<file path="src/rtl/inst_pool.sv">
// Instruction pool: DEPTH-entry circular buffer between decode and scheduler.
// Presents the oldest WIN entries per cycle and retires 0..WIN in order.
module inst_pool #(
    parameter int DEPTH = 8,
    parameter int WIN = 2,
    localparam int AW = $clog2(DEPTH),
    localparam int CW = $clog2(DEPTH + 1),
    localparam int IW = $clog2(WIN + 1)
) (
    input  logic              CLK,
    input  logic              RST,
    input  logic              FLUSH,
    input  logic              STALL,
    input  logic              MMU_WAIT,
    input  logic              IN_VALID,
    output logic              IN_READY,
    input  logic [31:0]       PC,
    input  logic [16:0]       OPCODE,
    input  logic [4:0]        RD,
    input  logic [4:0]        RS1,
    input  logic [4:0]        RS2,
    input  logic [31:0]       RINST,
    input  logic [IW-1:0]     ISSUE_NUM,
    output logic [WIN-1:0]    POOL_VALID,
    output logic [32*WIN-1:0] POOL_PC,
    output logic [17*WIN-1:0] POOL_OPCODE,
    output logic [5*WIN-1:0]  POOL_RD,
    output logic [5*WIN-1:0]  POOL_RS1,
    output logic [5*WIN-1:0]  POOL_RS2,
    output logic [32*WIN-1:0] POOL_RINST,
    output logic [CW-1:0]     COUNT
);

    typedef struct packed {
        logic [31:0] pc;
        logic [16:0] op;
        logic [4:0]  rd;
        logic [4:0]  rs1;
        logic [4:0]  rs2;
        logic [31:0] ri;
    } entry_t;

    localparam entry_t NOP = '{
        pc:  32'h0,
        op:  {7'b0010011, 3'b000, 7'b0000000},
        rd:  5'd0,
        rs1: 5'd0,
        rs2: 5'd0,
        ri:  32'h0000_0013
    };

    entry_t        mem_q [DEPTH];
    logic [AW-1:0] head_q, head_d;
    logic [AW-1:0] tail_q, tail_d;
    logic [CW-1:0] count_q, count_d;
    logic          hold;
    logic          push;
    logic [CW-1:0] req;
    logic [CW-1:0] lim;
    logic [CW-1:0] pop_n;

    // Readiness looks only at registered count, never at ISSUE_NUM.
    always_comb begin
        hold     = STALL | MMU_WAIT;
        IN_READY = (count_q != CW'(DEPTH));
        push     = IN_VALID & IN_READY & ~hold & ~RST & ~FLUSH;
        req      = CW'(ISSUE_NUM);
        lim      = (count_q < CW'(WIN)) ? count_q : CW'(WIN);
        pop_n    = '0;
        if (!hold && !RST && !FLUSH) begin
            pop_n = (req < lim) ? req : lim;
        end
        head_d  = head_q + AW'(pop_n);
        tail_d  = tail_q + AW'(push);
        count_d = count_q + CW'(push) - pop_n;
    end

    always_ff @(posedge CLK) begin
        if (RST || FLUSH) begin
            head_q  <= '0;
            tail_q  <= '0;
            count_q <= '0;
        end else begin
            head_q  <= head_d;
            tail_q  <= tail_d;
            count_q <= count_d;
        end
    end

    always_ff @(posedge CLK) begin
        if (push) begin
            mem_q[tail_q] <= '{
                pc: PC, op: OPCODE, rd: RD,
                rs1: RS1, rs2: RS2, ri: RINST
            };
        end
    end

    for (genvar i = 0; i < WIN; i++) begin : g_slot
        logic [AW-1:0] idx;
        logic          v;
        entry_t        e;
        assign idx = head_q + AW'(i);
        assign v   = (CW'(i) < count_q);
        assign e   = v ? mem_q[idx] : NOP;
        assign POOL_VALID[i]           = v;
        assign POOL_PC[32*i +: 32]     = e.pc;
        assign POOL_OPCODE[17*i +: 17] = e.op;
        assign POOL_RD[5*i +: 5]       = e.rd;
        assign POOL_RS1[5*i +: 5]      = e.rs1;
        assign POOL_RS2[5*i +: 5]      = e.rs2;
        assign POOL_RINST[32*i +: 32]  = e.ri;
    end

    assign COUNT = count_q;

endmodule

</file>
<file path="config.mk">
export PLATFORM = asap7
export DESIGN_NAME = inst_pool
export DESIGN_NICKNAME = d
export VERILOG_FILES = /design/src/rtl/inst_pool.sv
export SDC_FILE = /design/constraint.sdc
export NUM_CORES = 1
export LEC_CHECK = 0
export BUFFER_PORTS_ARGS = -buffer_cell BUFx3_ASAP7_75t_R
export CAP_MARGIN = 0
export CELL_PAD_IN_SITES_DETAIL_PLACEMENT = 0
export CELL_PAD_IN_SITES_GLOBAL_PLACEMENT = 1
export CORE_ASPECT_RATIO = 0.8
export CORE_MARGIN = 1.2
export CORE_UTILIZATION = 44
export CORNER = BC
export CTS_CLUSTER_DIAMETER = 10
export DETAILED_ROUTE_END_ITERATION = 10
export GPL_TIMING_DRIVEN = 0
export PLACE_DENSITY_LB_ADDON = 0.2
export REMOVE_ABC_BUFFERS = 1
export SETUP_SLACK_MARGIN = 10.0
export SYNTH_ARGS = -nofsm -noshare
export SYNTH_HDL_FRONTEND = slang
export SYNTH_SLANG_ARGS = --single-unit
</file>
<file path="constraint.sdc">
# times in ps, capacitances in fF
create_clock -name CLK -period 230 [get_ports CLK]
set_input_delay 23 -clock CLK [delete_from_list [all_inputs] [get_ports CLK]]
set_output_delay 23 -clock CLK [all_outputs]
set_load 3 [all_outputs]
</file>
# Word-level counts from Yosys, hierarchy flattened
# Memories as Yosys holds them, arrays and structs flattened. A register that Yosys moved wholly into a read port is not among the register bits.
# Index checks and enable logic that the tools add are counted.
totals:
  register_bits: 10
  mem_bits_rw: 768
  output_inout_bits: 199
  wordCells: 36
  memories: 1
mem_list:
  columns: ["name", "words", "word_bits", "read_ports", "rd_ports_with_merged_regs", "write_ports", "line_no", "source"]
  rows:
  - ["mem_q", 8, 96, 2, 1, 1, "52", "entry_t mem_q [DEPTH];"]
classes:
  n_addsub: 5
  n_lt_le_gt_ge: 4
  n_eq_ne: 1
  n_mux: 8
  bitwise_logic: 8
  n_reduce_logical: 6
ops:
  columns: ["operator", "count"]
  rows:
  - ["two-way mux 96 bit", 2]
  - ["two-way mux 4 bit", 3]
  - ["< comparator 1 x 4 -> 1 bit (first input constant)", 2]
  - ["adder 4 x 1 -> 4 bit", 1]
  - ["bitwise AND 1 bit", 4]
  - ["< comparator 2 x 4 -> 1 bit", 1]
  - ["< comparator 4 x 2 -> 1 bit (second input constant)", 1]
  - ["!= test 4 bit (second input constant)", 1]
  - ["subtractor 4 bit", 1]
  - ["adder 3 x 1 -> 3 bit", 1]
  - ["adder 3 x 1 -> 3 bit (second input constant)", 1]
  - ["adder 3 bit", 1]
  - ["logical NOT 1 bit", 3]
  - ["two-way mux 3 bit", 1]
  - ["inverter 1 bit", 3]
  - ["logical AND 1 bit", 2]
  - ["two-way mux 1 bit", 2]
  - ["logical OR 1 bit", 1]
  - ["bitwise OR 1 bit", 1]

# Depth between registers and ports, before layout
# Gate-level depths: netlist (run 1).
depth:
  depth_word: 7
  mapped_depth: 11
  ltp_nobuf: 10

# Least setup slack after synthesis (run 1)
# Ideal clock, no wire load.
synth_timing:
  path_type: "register to register"
  start: "reg count_q[2], in the netlist COUNT[2]"
  end: "reg count_q[2], in the netlist COUNT[2]"
  arrival_time_ps: 241.8
  t_required_ps: 214.7
  setup_slack_ps: -27.1
  path_stages_with_launch: 12
  period_less_slack_ps: 257.1
  path_cell_list: "DFFHQNx1 > BUFx4f > AND3x1 > INVx2 > AO21x1 > OA211x2 > NOR2x1 > OR2x2 > FAx1 > XNOR2x2 > OR3x1 > AND3x1"
synth_via:
  elab_chain_cells: 7
  elab_cells_between_ends: 12
  classes_between: "add/sub (2); order compare (2); eq/ne (1); mux (3); bitwise (4)"
synth_lines:
  columns: ["item", "line_no", "source"]
  rows:
  - ["start: declaration", "55", "logic [CW-1:0] count_q, count_d;"]
  - ["start signal: assignment", "86", "count_q <= count_d;"]
  - ["!= test 4 bit", "65", "IN_READY = (count_q != CW'(DEPTH));"]
  - ["bitwise AND 1 bit (4 in a row)", "66", "push = IN_VALID & IN_READY & ~hold & ~RST & ~FLUSH;"]
  - ["adder 4 x 1 -> 4 bit", "75", "count_d = count_q + CW'(push) - pop_n;"]
  - ["subtractor 4 bit (*)", "75", null]
# Mark *: on every way between the ends. The rest lies on a longest branch, timed or not.
# A chain may end at the register's enable or synchronous reset.

# Worst setup path after layout (run 1)
layout_timing:
  start: "reg head_q[1]"
  end: "out POOL_PC[46]"
layout_via:
  elab_chain_cells: 3
layout_lines:
  columns: ["item", "line_no", "source"]
  rows:
  - ["start: declaration", "53", "logic [AW-1:0] head_q, head_d;"]
  - ["start signal: assignment", "80", "head_q <= '0;"]
  - ["start signal: assignment", "84", "head_q <= head_d;"]
  - ["adder 3 x 1 -> 3 bit", "103", "assign idx = head_q + AW'(i);"]
  - ["memory (8 x 96 bit)", null, null]
  - ["two-way mux 96 bit", "105", "assign e = v ? mem_q[idx] : NOP;"]
  - ["end: declaration", "25", "output logic [32*WIN-1:0] POOL_PC,"]
# Every way passes these cells.

==> summary.md, run 1 <==
| Metric | Value |
|---|---|
| Status | `complete, but fails checks` |
| Failing checks | `negative setup slack` |
| ANT nets after route | `0` |
| Period utilization | `167%` |
| Largest net degree at the start of global routing | `57` |
| Final Critical Period | `385 ps` |
| Pre-CTS WS | `-317 ps` |
| Detail Placement HPWL | `8740 um` |
| Clock buffer depth | `3` |
| Layer with the highest usage | `M2` |
| Clock transition at path regs | `17 ps` |
| Post-synthesis sequential area ratio | `37.5%` |
| Main synth FF type | `DFFHQNx1` |
| IO Count | `303` |
| Commonest non-fill, non-tap cell in the layout | `AO21x1` |
| Rows | `122` |
| First-pass GRT wire length | `27300 um` |
| Clock Latency Late Sink | `82 ps` |
| # port buffers | `302` |
| Mean Syn Cell Area | `0.127 um2` |
| Finished Cell Area | `740 um2` |
| Synth Warn # | `1` |
| Worst IR Drop VDD | `8.76 mV` |
| Share of layout cells above drive strength 1 | `40.3%` |
| First drt pass iteration count | `4` |
| Power per cell area | `14900 nW/um2` |
| Nets@finish | `5682` |
| Post-Synthesis Cells | `4779` |
| WP data arrival | `362 ps` |
| Grt M3 use | `28.9%` |
| Max-slew headroom | `42.3%` |
| Design Power | `0.0110 W` |
| CTS Root Cell | `BUFx8` |
| Total number of vias | `50700` |
| Vert. Die Dim | `35.6 um` |
| Worst-Margin Slew | `185 ps` |
| RSZ-0062 raised after global routing | `true` |
| Total Wirelength | `21000 um` |
| GP Congestion | `0.530` |
| Max_cap viols | `0` |
| Clock H-tree levels | `2` |
| M4 Use GR | `3.02%` |
| Synth Cell Area | `605 um2` |
| Core area | `1360 um2` |
| Async set-reset flop share out of synthesis | `0%` |
| Max Freq | `2600 MHz` |
| Synth unique cells | `40` |
| CTS tree | `done` |
| Routed vias/inst | `8.57` |
| Kind of critical path | `register to output port` |
| Final setup margin | `-155 ps` |
| Leading cell types in the layout, fill and taps excluded | `AO21x1 (965), NOR2x1 (787), DFFHQNx1 (771), BUFx2 (410), OA211x2 (370)` |
| GRT Overall Usage | `14.6%` |
| Final setup violation count | `956` |
| M2 GRT Util | `36.5%` |
| Setup crit end kind | `output port` |
| Iteration-0 DRC Markers | `1212` |
| Lkg Pwr | `615 nW` |
| Area grow syn2layout | `22.3%` |
| CTS buffer count | `46` |
| # diodes | `0` |
| Crit path required time | `207 ps` |
| Startpoint Class | `register` |
| Worst-path fanout max | `6` |
| Final Max Tran Viols | `0` |
| GRT overflow | `0` |
| Residual DRC | `0` |
| Worst Clk Skew | `10.6 ps` |
| Die area | `1560 um2` |
| Synthesized flop and latch total | `778` |
| Vias in the first global route | `41000` |
| Initial Util | `44.4%` |
| Fillers | `7190` |
| CTS sink count | `778` |
| WL/cell | `3.55 um` |
| DIE WIDTH | `43.9 um` |
| Placed Area | `617 um2` |
| Final number of hold-violating endpoints | `0` |
| Hold Path Class | `primary input to register` |
## sequential cells by signal, indices dropped and copies added, names as in the netlist
signal,count
COUNT,4
head_q,3
mem_q,768
tail_q,3
## per-layer routing
layer  wire [um]  share of wire (%)  up-vias
M7             0                  0        -
M6             0                  0        0
M5           498                2.4        0
M4          2610                 12      418
M3          9850                 47     3903
M2          8050                 38    28300
M1             -                  -    18100
## power by group
| part | internal (W) | switching, W | leakage, nW |
|---|---|---|---|
| Clock | 0.00230 | 0.00209 | 20.0 |
| Combinational | 0.000677 | 0.000402 | 495 |
| Sequential | 0.00537 | 0.000173 | 99.9 |
| Total | 0.00835 | 0.00267 | 615 |
## through the flow
step	hold WS, ps	cells	TNS [ps]	util (%)
4_1_cts	0.0452	5775	-76544	52.7
5_1_grt	3.36	5920	-83215	54.3
3_3_place_gp	41.5	4948	-1214550	43.6
3_5_place_dp	41.4	5013	-82971	45.3
6_report	9.14	5920	-77974	54.3
2_1_floorplan	26.6	4340	-763929	-
## cells by family after synthesis
family	count (synthesis)	share of synthesized area [%]
AND/OR/NAND/NOR	1496	21.7
buffers and inverters	684	9.31
adder cells (fa/ha/maj)	2	0.0675
XOR/XNOR	6	0.159
AO/OA/AOI/OAI	1813	31.2
flip-flops	778	37.5
## cells in the mapped netlist, types with 3 or more instances
library cell / n / area [um2]
AO21x2: 80 / 8.16
OR3x1: 145 / 12.7
NAND2x1: 211 / 18.5
AO222x2: 12 / 2.10
AOI21x1: 55 / 6.42
OA211x2: 370 / 43.2
AND2x2: 220 / 19.2
BUFx3: 66 / 5.77
XNOR2x2: 5 / 0.802
OR2x2: 31 / 2.71
AO211x2: 5 / 1.17
AOI211x1: 21 / 3.67
AND3x1: 64 / 5.60
OA22x2: 41 / 5.98
AO21x1: 968 / 84.7
OA222x2: 52 / 9.10
OR4x1: 3 / 0.306
BUFx6f: 12 / 1.75
INVx1: 241 / 10.5
BUFx12f: 49 / 12.9
AND3x2: 4 / 0.408
DFFHQNx1: 778 / 227
OAI22x1: 23 / 3.35
AO221x1: 30 / 4.37
BUFx4f: 54 / 6.30
INVx2: 4 / 0.233
BUFx2: 257 / 18.7
OA21x2: 104 / 10.6
OAI21x1: 49 / 5.72
NOR2x1: 813 / 71.1
## critical path: stages (launching register included)
cell,delay [ps]
DFFHQNx3,54
BUFx16f,20
BUFx16f,21
NOR2x2,12
BUFx16f,16
AND2x4,15
NOR2x2,12
BUFx16f,18
BUFx12f,12
BUFx12f,16
OA211x2,28
AOI211x1,14
BUFx3,19
## cell type report
class	instances	area [um2]	share of cell area (%)
Clock inverter	20	3.54	0.479
Sequential cell	778	227	30.7
Timing Repair inverter	7	0.729	0.0985
Multi-Input combinational cell	3340	329	44.5
Tap cell	306	8.92	1.21
Inverter	245	11.9	1.61
Timing Repair Buffer	1158	140	19.0
Clock buffer	66	18.1	2.45
## repair_timing
action / CTS / global route
setup endpoints to repair: 956 / 970
hold endpoints to repair: 778 / 2
gates cloned: 117 / 40
pin swaps: 141 / 99
hold buffers: 404 / 1
resized for setup: 378 / 158
setup buffers: 156 / 111
## worst paths after layout
kind                            depth (start not counted)      endpoint  slack, ps         start
worst max register to register                         11  mem_q[0][72]       -140      COUNT[1]
worst min register to register                          2  mem_q[5][31]         47  mem_q[5][31]
worst max-delay path                                   12   POOL_PC[46]       -155     head_q[1]
worst min-delay path                                    6  mem_q[2][34]          9        RS2[2]
Note: power is estimated with default switching activity, not from simulation.
==> inputs of run 2 (changes only) <==
--- a/config.mk
+++ b/config.mk
@@ -7,11 +7,9 @@
 export LEC_CHECK = 0
 export BUFFER_PORTS_ARGS = -buffer_cell BUFx3_ASAP7_75t_R
 export CAP_MARGIN = 0
-export CELL_PAD_IN_SITES_DETAIL_PLACEMENT = 0
-export CELL_PAD_IN_SITES_GLOBAL_PLACEMENT = 1
 export CORE_ASPECT_RATIO = 0.8
 export CORE_MARGIN = 1.2
-export CORE_UTILIZATION = 44
+export CORE_UTILIZATION = 55
 export CORNER = BC
 export CTS_CLUSTER_DIAMETER = 10
 export DETAILED_ROUTE_END_ITERATION = 10
==> summary.md, run 2 (synthesized netlist as in run 1, its figures left out) <==
| Metric | Value |
|---|---|
| Max-slew headroom | `55.6% (+13 points)` |
| Total number of vias | `54200 (+7.0%)` |
| Hold slack | `3.77 ps (-5.37 ps)` |
| Max Freq | `2580 MHz (-0.69%)` |
| Cell Int Power | `0.00845 W (+1.2%)` |
| Flop pwr share | `50.5% (+0.2 points)` |
| # diodes | `0 (unchanged)` |
| Max_cap viols | `0 (unchanged)` |
| WP data arrival | `364 ps (+3 ps)` |
| Detail Placement HPWL | `8170 um (-6.5%)` |
| Lkg Pwr | `691 nW (+12%)` |
| Final setup violation count | `972 (+1.7%)` |
| Vias in the first global route | `42900 (+4.5%)` |
| Setup crit end kind | `output port` |
| Final number of hold-violating endpoints | `0 (unchanged)` |
| Placed Area | `614 um2 (-0.39%)` |
| Dpl cells | `4977 (-0.72%)` |
| First drt pass iteration count | `6 (+2)` |
| Kind of critical path | `register to output port` |
| Sw Ratio | `23.4% (-0.86 points)` |
| Crit path required time | `207 ps (about the same)` |
| CTS buffer count | `42 (-8.7%)` |
| NetSw | `0.00257 W (-3.5%)` |
| Clk pwr share | `39.4% (-0.5 points)` |
| GRT Overall Usage | `18.5% (+4.0 points)` |
| Post-layout util | `72.4% (+18 points)` |
| Total Wirelength | `22900 um (+9.1%)` |
| Final setup margin | `-157 ps (-2.66 ps)` |
| Clock H-tree levels | `2 (unchanged)` |
| CTS tree | `done` |
| Iteration-0 DRC Markers | `1682 (+39%)` |
| Worst-Margin Slew | `142 ps (-42.6 ps)` |
| Clock transition at path regs | `16 ps (about the same)` |
| First-pass GRT wire length | `28300 um (+3.9%)` |
| Share of layout cells above drive strength 1 | `45.1% (+4.8 points)` |
| Commonest non-fill, non-tap cell in the layout | `AO21x1` |
| Routed vias/inst | `8.97 (+4.7%)` |
| Residual DRC | `0 (unchanged)` |
| Hold Path Class | `primary input to register` |
| Worst-path fanout max | `8 (+2)` |
| ANT nets after route | `0 (unchanged)` |
| Hold Path Depth | `5 (-1)` |
| Status | `complete, but fails checks` |
| Startpoint Class | `register` |
| R2r endpoint | `COUNT[2]` |
| CTS sink count | `778 (unchanged)` |
| Fin cells | `6049 (+2.2%)` |
| Vert. Die Dim | `32.1 um (-9.8%)` |
| Biggest register | `mem_q` |
| Max reg flops | `768 (unchanged)` |
| Worst Clk Skew | `9.67 ps (-0.974 ps)` |
| Core area | `1090 um2 (-20%)` |
| DIE WIDTH | `39.5 um (-10%)` |
| FF-to-FF setup slack | `-108 ps (+32 ps)` |
| Initial Util | `55.6% (+11 points)` |
| Worst IR Drop VDD | `7.35 mV (-16%)` |
| Area grow syn2layout | `30.3%` |
| Largest net degree at the start of global routing | `64 (+12%)` |
| Nets@finish | `5853 (+3.0%)` |
| Design Power | `0.0110 W (about the same)` |
| Leading cell types in the layout, fill and taps excluded | `AO21x1 (965), DFFHQNx1 (771), NOR2x1 (610), BUFx2 (384), OA211x2 (370)` |
| Power per cell area | `14000 nW/um2 (-6.0%)` |
| WL/cell | `3.79 um (+6.8%)` |
| Clock buffer depth | `3 (unchanged)` |
| Clock Latency Late Sink | `79 ps (-3 ps)` |
| Worst hold start | `RINST[6]` |
| Worst Hold Path EP | `mem_q[2][6]` |
| # port buffers | `302 (unchanged)` |
| CTS Root Cell | `BUFx8` |
| Failing checks | `negative setup slack` |
| Critical R2R Launch | `COUNT[1]` |
| Rows | `109 (-11%)` |
| Final Critical Period | `387 ps (+2.66 ps)` |
| Die area | `1270 um2 (-19%)` |
| GRT overflow | `0 (unchanged)` |
| GP Congestion | `0.537 (+1.4%)` |
| Path depth of the worst reg2reg path | `11 (unchanged)` |
| Final Max Tran Viols | `0 (unchanged)` |
| RSZ-0062 raised after global routing | `true` |
| Period utilization | `168% (+1.2 points)` |
| Finished Cell Area | `788 um2 (+6.5%)` |
| IO Count | `303 (unchanged)` |
| Logic pwr share | `10.2% (+0.4 points)` |
==> run 2: critical path, stage by stage, from the launching register on <==
cell,delay [ps]
DFFHQNx3,51
BUFx6f,16
BUFx16f,15
BUFx16f,19
OR2x6,16
AND2x6,18
BUFx6f,14
NOR2x2,19
BUFx16f,24
OR3x1,26
OA211x2,31
BUFx6f,15
==> run 2: routing by layer <==
metal  vias to the layer above  GRT usage, %  wire [um]
M7                           -        0.0219         10
M6                           4        0.0484         48
M5                          47          3.79        930
M4                         828          7.43       4780
M3                        6159          36.1      10500
M2                       28800          43.2       6650
M1                       18400             -          -
==> run 2: power by group through the flow <==
stage | Clock (W) | Combinational (W) | Sequential [W]
2_1_floorplan | 0 | 0.000743 | 0.00571
3_3_place_gp | 0 | 0.000927 | 0.00573
3_5_place_dp | 0 | 0.000898 | 0.00573
4_1_cts | 0.00428 | 0.00107 | 0.00556
5_1_grt | 0.00443 | 0.00116 | 0.00557
6_report | 0.00434 | 0.00112 | 0.00557
==> run 2: cell type report <==
class	instances	area (um2)
multi-input combinational	3343	340
fill	4974	301
sequential	778	227
timing repair buffer	1323	178
clock buffer	68	19.2
inverter	245	12.1
tap	273	7.96
timing repair inverter	14	2.38
clock inverter	5	1.04
==> run 2: worst max path at each step <==
stage	from	end	slack, ps	cells past startpoint
floorplan	head_q[1]	POOL_OPCODE[9]	-2937	5
global placement	head_q[1]	POOL_OPCODE[9]	-4548	6
detailed placement	head_q[1]	POOL_OPCODE[17]	-298	8
CTS	head_q[1]	POOL_PC[52]	-142	10
global route	head_q[0]	POOL_RINST[52]	-166	12
finish	head_q[1]	POOL_PC[52]	-157	11
==> run 2: timing repair <==
| item | in CTS | in global routing |
|---|---|---|
| hold endpoints to repair | 778 | 0 |
| setup buffers | 229 | 158 |
| hold buffers | 380 | 0 |
| resized for setup | 636 | 488 |
| endpoints found under the setup margin | 948 | 970 |
| pin swaps | 167 | 133 |
| cloned | 165 | 83 |
==> run 2: per-stage QoR <==
step	worst slack [ps]	setup TNS, ps
after floorplan	-2937	-763929
after global placement	-4548	-1160390
after detailed placement	-298	-83116
after CTS	-142	-58620
after global routing	-166	-81361
final	-157	-80601
==> inputs of run 3 (changes only) <==
--- a/config.mk
+++ b/config.mk
@@ -7,14 +7,14 @@
 export LEC_CHECK = 0
 export BUFFER_PORTS_ARGS = -buffer_cell BUFx3_ASAP7_75t_R
 export CAP_MARGIN = 0
-export CORE_ASPECT_RATIO = 0.8
+export CORE_ASPECT_RATIO = 0.75
 export CORE_MARGIN = 1.2
 export CORE_UTILIZATION = 55
 export CORNER = BC
 export CTS_CLUSTER_DIAMETER = 10
 export DETAILED_ROUTE_END_ITERATION = 10
 export GPL_TIMING_DRIVEN = 0
-export PLACE_DENSITY_LB_ADDON = 0.2
+export PLACE_DENSITY = 0.81
 export REMOVE_ABC_BUFFERS = 1
 export SETUP_SLACK_MARGIN = 10.0
 export SYNTH_ARGS = -nofsm -noshare
==> summary.md, run 3 (synthesized netlist as in run 1, its figures left out) <==
| Metric | Value |
|---|---|
| Vias in the first global route | `42600 (-0.69%)` |
| GRT overflow | `0 (unchanged)` |
| Crit path required time | `207 ps (about the same)` |
| R2r endpoint | `mem_q[1][83]` |
| Dpl cells | `4969 (-0.16%)` |
| Hold slack | `4.42 ps (+0.651 ps)` |
| Worst-path fanout max | `7 (-1)` |
| ANT nets after route | `0 (unchanged)` |
| WL/cell | `3.71 um (-2.1%)` |
| First drt pass iteration count | `6 (unchanged)` |
| Setup_tns | `-71654 ps (+8947 ps)` |
| Max-slew headroom | `21.1% (-35 points)` |
| Detail Placement HPWL | `8160 um (-0.19%)` |
| Worst IR Drop VDD | `12.1 mV (+65%)` |
| Final Max Tran Viols | `0 (unchanged)` |
| Clock Latency Late Sink | `76 ps (-3 ps)` |
| Lkg Pwr | `681 nW (-1.4%)` |
| Startpoint Class | `register` |
| Hold Path Class | `primary input to register` |
| Leading cell types in the layout, fill and taps excluded | `AO21x1 (967), DFFHQNx1 (770), NOR2x1 (704), BUFx3 (399), BUFx2 (375)` |
| FF-to-FF setup slack | `-154 ps (-46 ps)` |
| Clock transition at path regs | `16 ps (about the same)` |
| Share of layout cells above drive strength 1 | `43.2% (-1.9 points)` |
| Commonest non-fill, non-tap cell in the layout | `AO21x1` |
| CTS sink count | `778 (unchanged)` |
| First-pass GRT wire length | `26500 um (-6.5%)` |
| Final number of hold-violating endpoints | `0 (unchanged)` |
| Worst-Margin Slew | `252 ps (+111 ps)` |
| Critical R2R Launch | `COUNT[1]` |
| Iteration-0 DRC Markers | `1543 (-8.3%)` |
| Residual DRC | `0 (unchanged)` |
| IO Count | `303 (unchanged)` |
| Total Wirelength | `22400 um (-2.4%)` |
| Total number of vias | `54200 (-0.17%)` |
| WP data arrival | `366 ps (+2 ps)` |
| Max Freq | `2570 MHz (-0.45%)` |
| DIE WIDTH | `40.7 um (+3.1%)` |
| Worst Clk Skew | `8.62 ps (-1.05 ps)` |
| CTS Root Cell | `BUFx8` |
| Clock H-tree levels | `2 (unchanged)` |
| Final setup margin | `-159 ps (-1.76 ps)` |
| CTS tree | `done` |
| Max reg flops | `768 (unchanged)` |
| GP Congestion | `0.542 (+0.88%)` |
| GRT Overall Usage | `17.0% (-1.5 points)` |
| Die area | `1270 um2 (about the same)` |
| Final Critical Period | `389 ps (+1.76 ps)` |
| CTS buffer count | `40 (-4.8%)` |
| Largest net degree at the start of global routing | `63 (-1.6%)` |
| Nets@finish | `5841 (-0.21%)` |
| Status | `complete, but fails checks` |
| Failing checks | `negative setup slack` |
| Period utilization | `169% (+0.76 points)` |
| Worst hold start | `RINST[0]` |
| Worst Hold Path EP | `mem_q[5][0]` |
| Core area | `1080 um2 (-0.44%)` |
| Rows | `105 (-3.7%)` |
| Max_cap viols | `0 (unchanged)` |
| Routed vias/inst | `8.98 (+0.19%)` |
| RSZ-0062 raised after global routing | `true` |
| # diodes | `0 (unchanged)` |
| Power per cell area | `13800 nW/um2 (-1.4%)` |
| Setup crit end kind | `output port` |
| Area grow syn2layout | `27.9%` |
| Fin cells | `6027 (-0.36%)` |
| # port buffers | `302 (unchanged)` |
| Hold Path Depth | `5 (unchanged)` |
| Path depth of the worst reg2reg path | `11 (unchanged)` |
| Kind of critical path | `register to output port` |
| Final setup violation count | `965 (-0.72%)` |
| Initial Util | `55.8% (+0.24 points)` |
| Vert. Die Dim | `31.1 um (-2.9%)` |
| Biggest register | `mem_q` |
| Clock buffer depth | `3 (unchanged)` |
[run 3: worst max path at each step]
stage                 endpoint  depth (start not counted)  slack, ps      start
6_report       POOL_OPCODE[26]                         13       -159  head_q[1]
5_1_grt         POOL_RINST[35]                         13       -170  head_q[0]
4_1_cts            POOL_RS2[7]                         13       -159  head_q[1]
3_5_place_dp   POOL_OPCODE[28]                         10       -318  head_q[1]
3_3_place_gp        POOL_PC[0]                          6      -4532  head_q[1]
2_1_floorplan   POOL_OPCODE[9]                          5      -2937  head_q[1]
[run 3: timing repair]
action / 4_1_cts / 5_1_grt
setup endpoints to repair: 953 / 971
setup buffers: 197 / 197
pin swaps: 141 / 146
hold endpoints to repair: 778 / 3
cloned: 135 / 101
resized for setup: 469 / 443
hold buffers: 369 / 3
[run 3: metal layers]
layer / global-route usage (%) / up-vias / wire, um
M1: - / 18400 / -
M2: 39.8 / 28200 / 6080
M3: 34.0 / 6528 / 10200
M4: 5.83 / 1002 / 4940
M5: 3.38 / 71 / 1060
M6: 0.00973 / 12 / 73
M7: 0.0968 / - / 25
[run 3: layout make-up]
class                      count  area (um2)
timing repair buffer        1316         172
clock buffer                  61        16.7
sequential                   778         227
clock inverter                10        1.47
inverter                     245        12.6
fill                        4397         310
tap                          263        7.67
timing repair inverter        12        1.39
multi-input combinational   3342         335
[run 3: power breakdown]
group	total, W	switching (W)	internal [W]
combinational	0.00111	0.000422	0.000692
clock	0.00400	0.00193	0.00207
sequential	0.00556	0.000192	0.00537
total	0.0107	0.00255	0.00813
[run 3: critical path, cell delays in order, from the launching register on]
cell	delay, ps
DFFHQNx3	51
BUFx16f	18
BUFx6f	14
BUFx6f	13
BUFx16f	14
BUFx16f	17
BUFx12f	15
BUFx12f	14
BUFx12f	17
NAND2x1	7
OA211x2	28
OR3x1	21
OA211x2	27
BUFx6f	14
[run 3: metrics by stage]
| stage | setup slack (ps) | total power (W) | area, um2 | util [%] |
|---|---|---|---|---|
| global placement | -4532 | 0.00665 | 593 | 54.7 |
| global route | -170 | 0.0108 | 774 | 71.4 |
| detailed placement | -318 | 0.00662 | 615 | 56.7 |
| floorplan | -2937 | 0.00646 | 559 | - |
| CTS | -159 | 0.0105 | 722 | 66.7 |
| finish | -159 | 0.0107 | 774 | 71.4 |
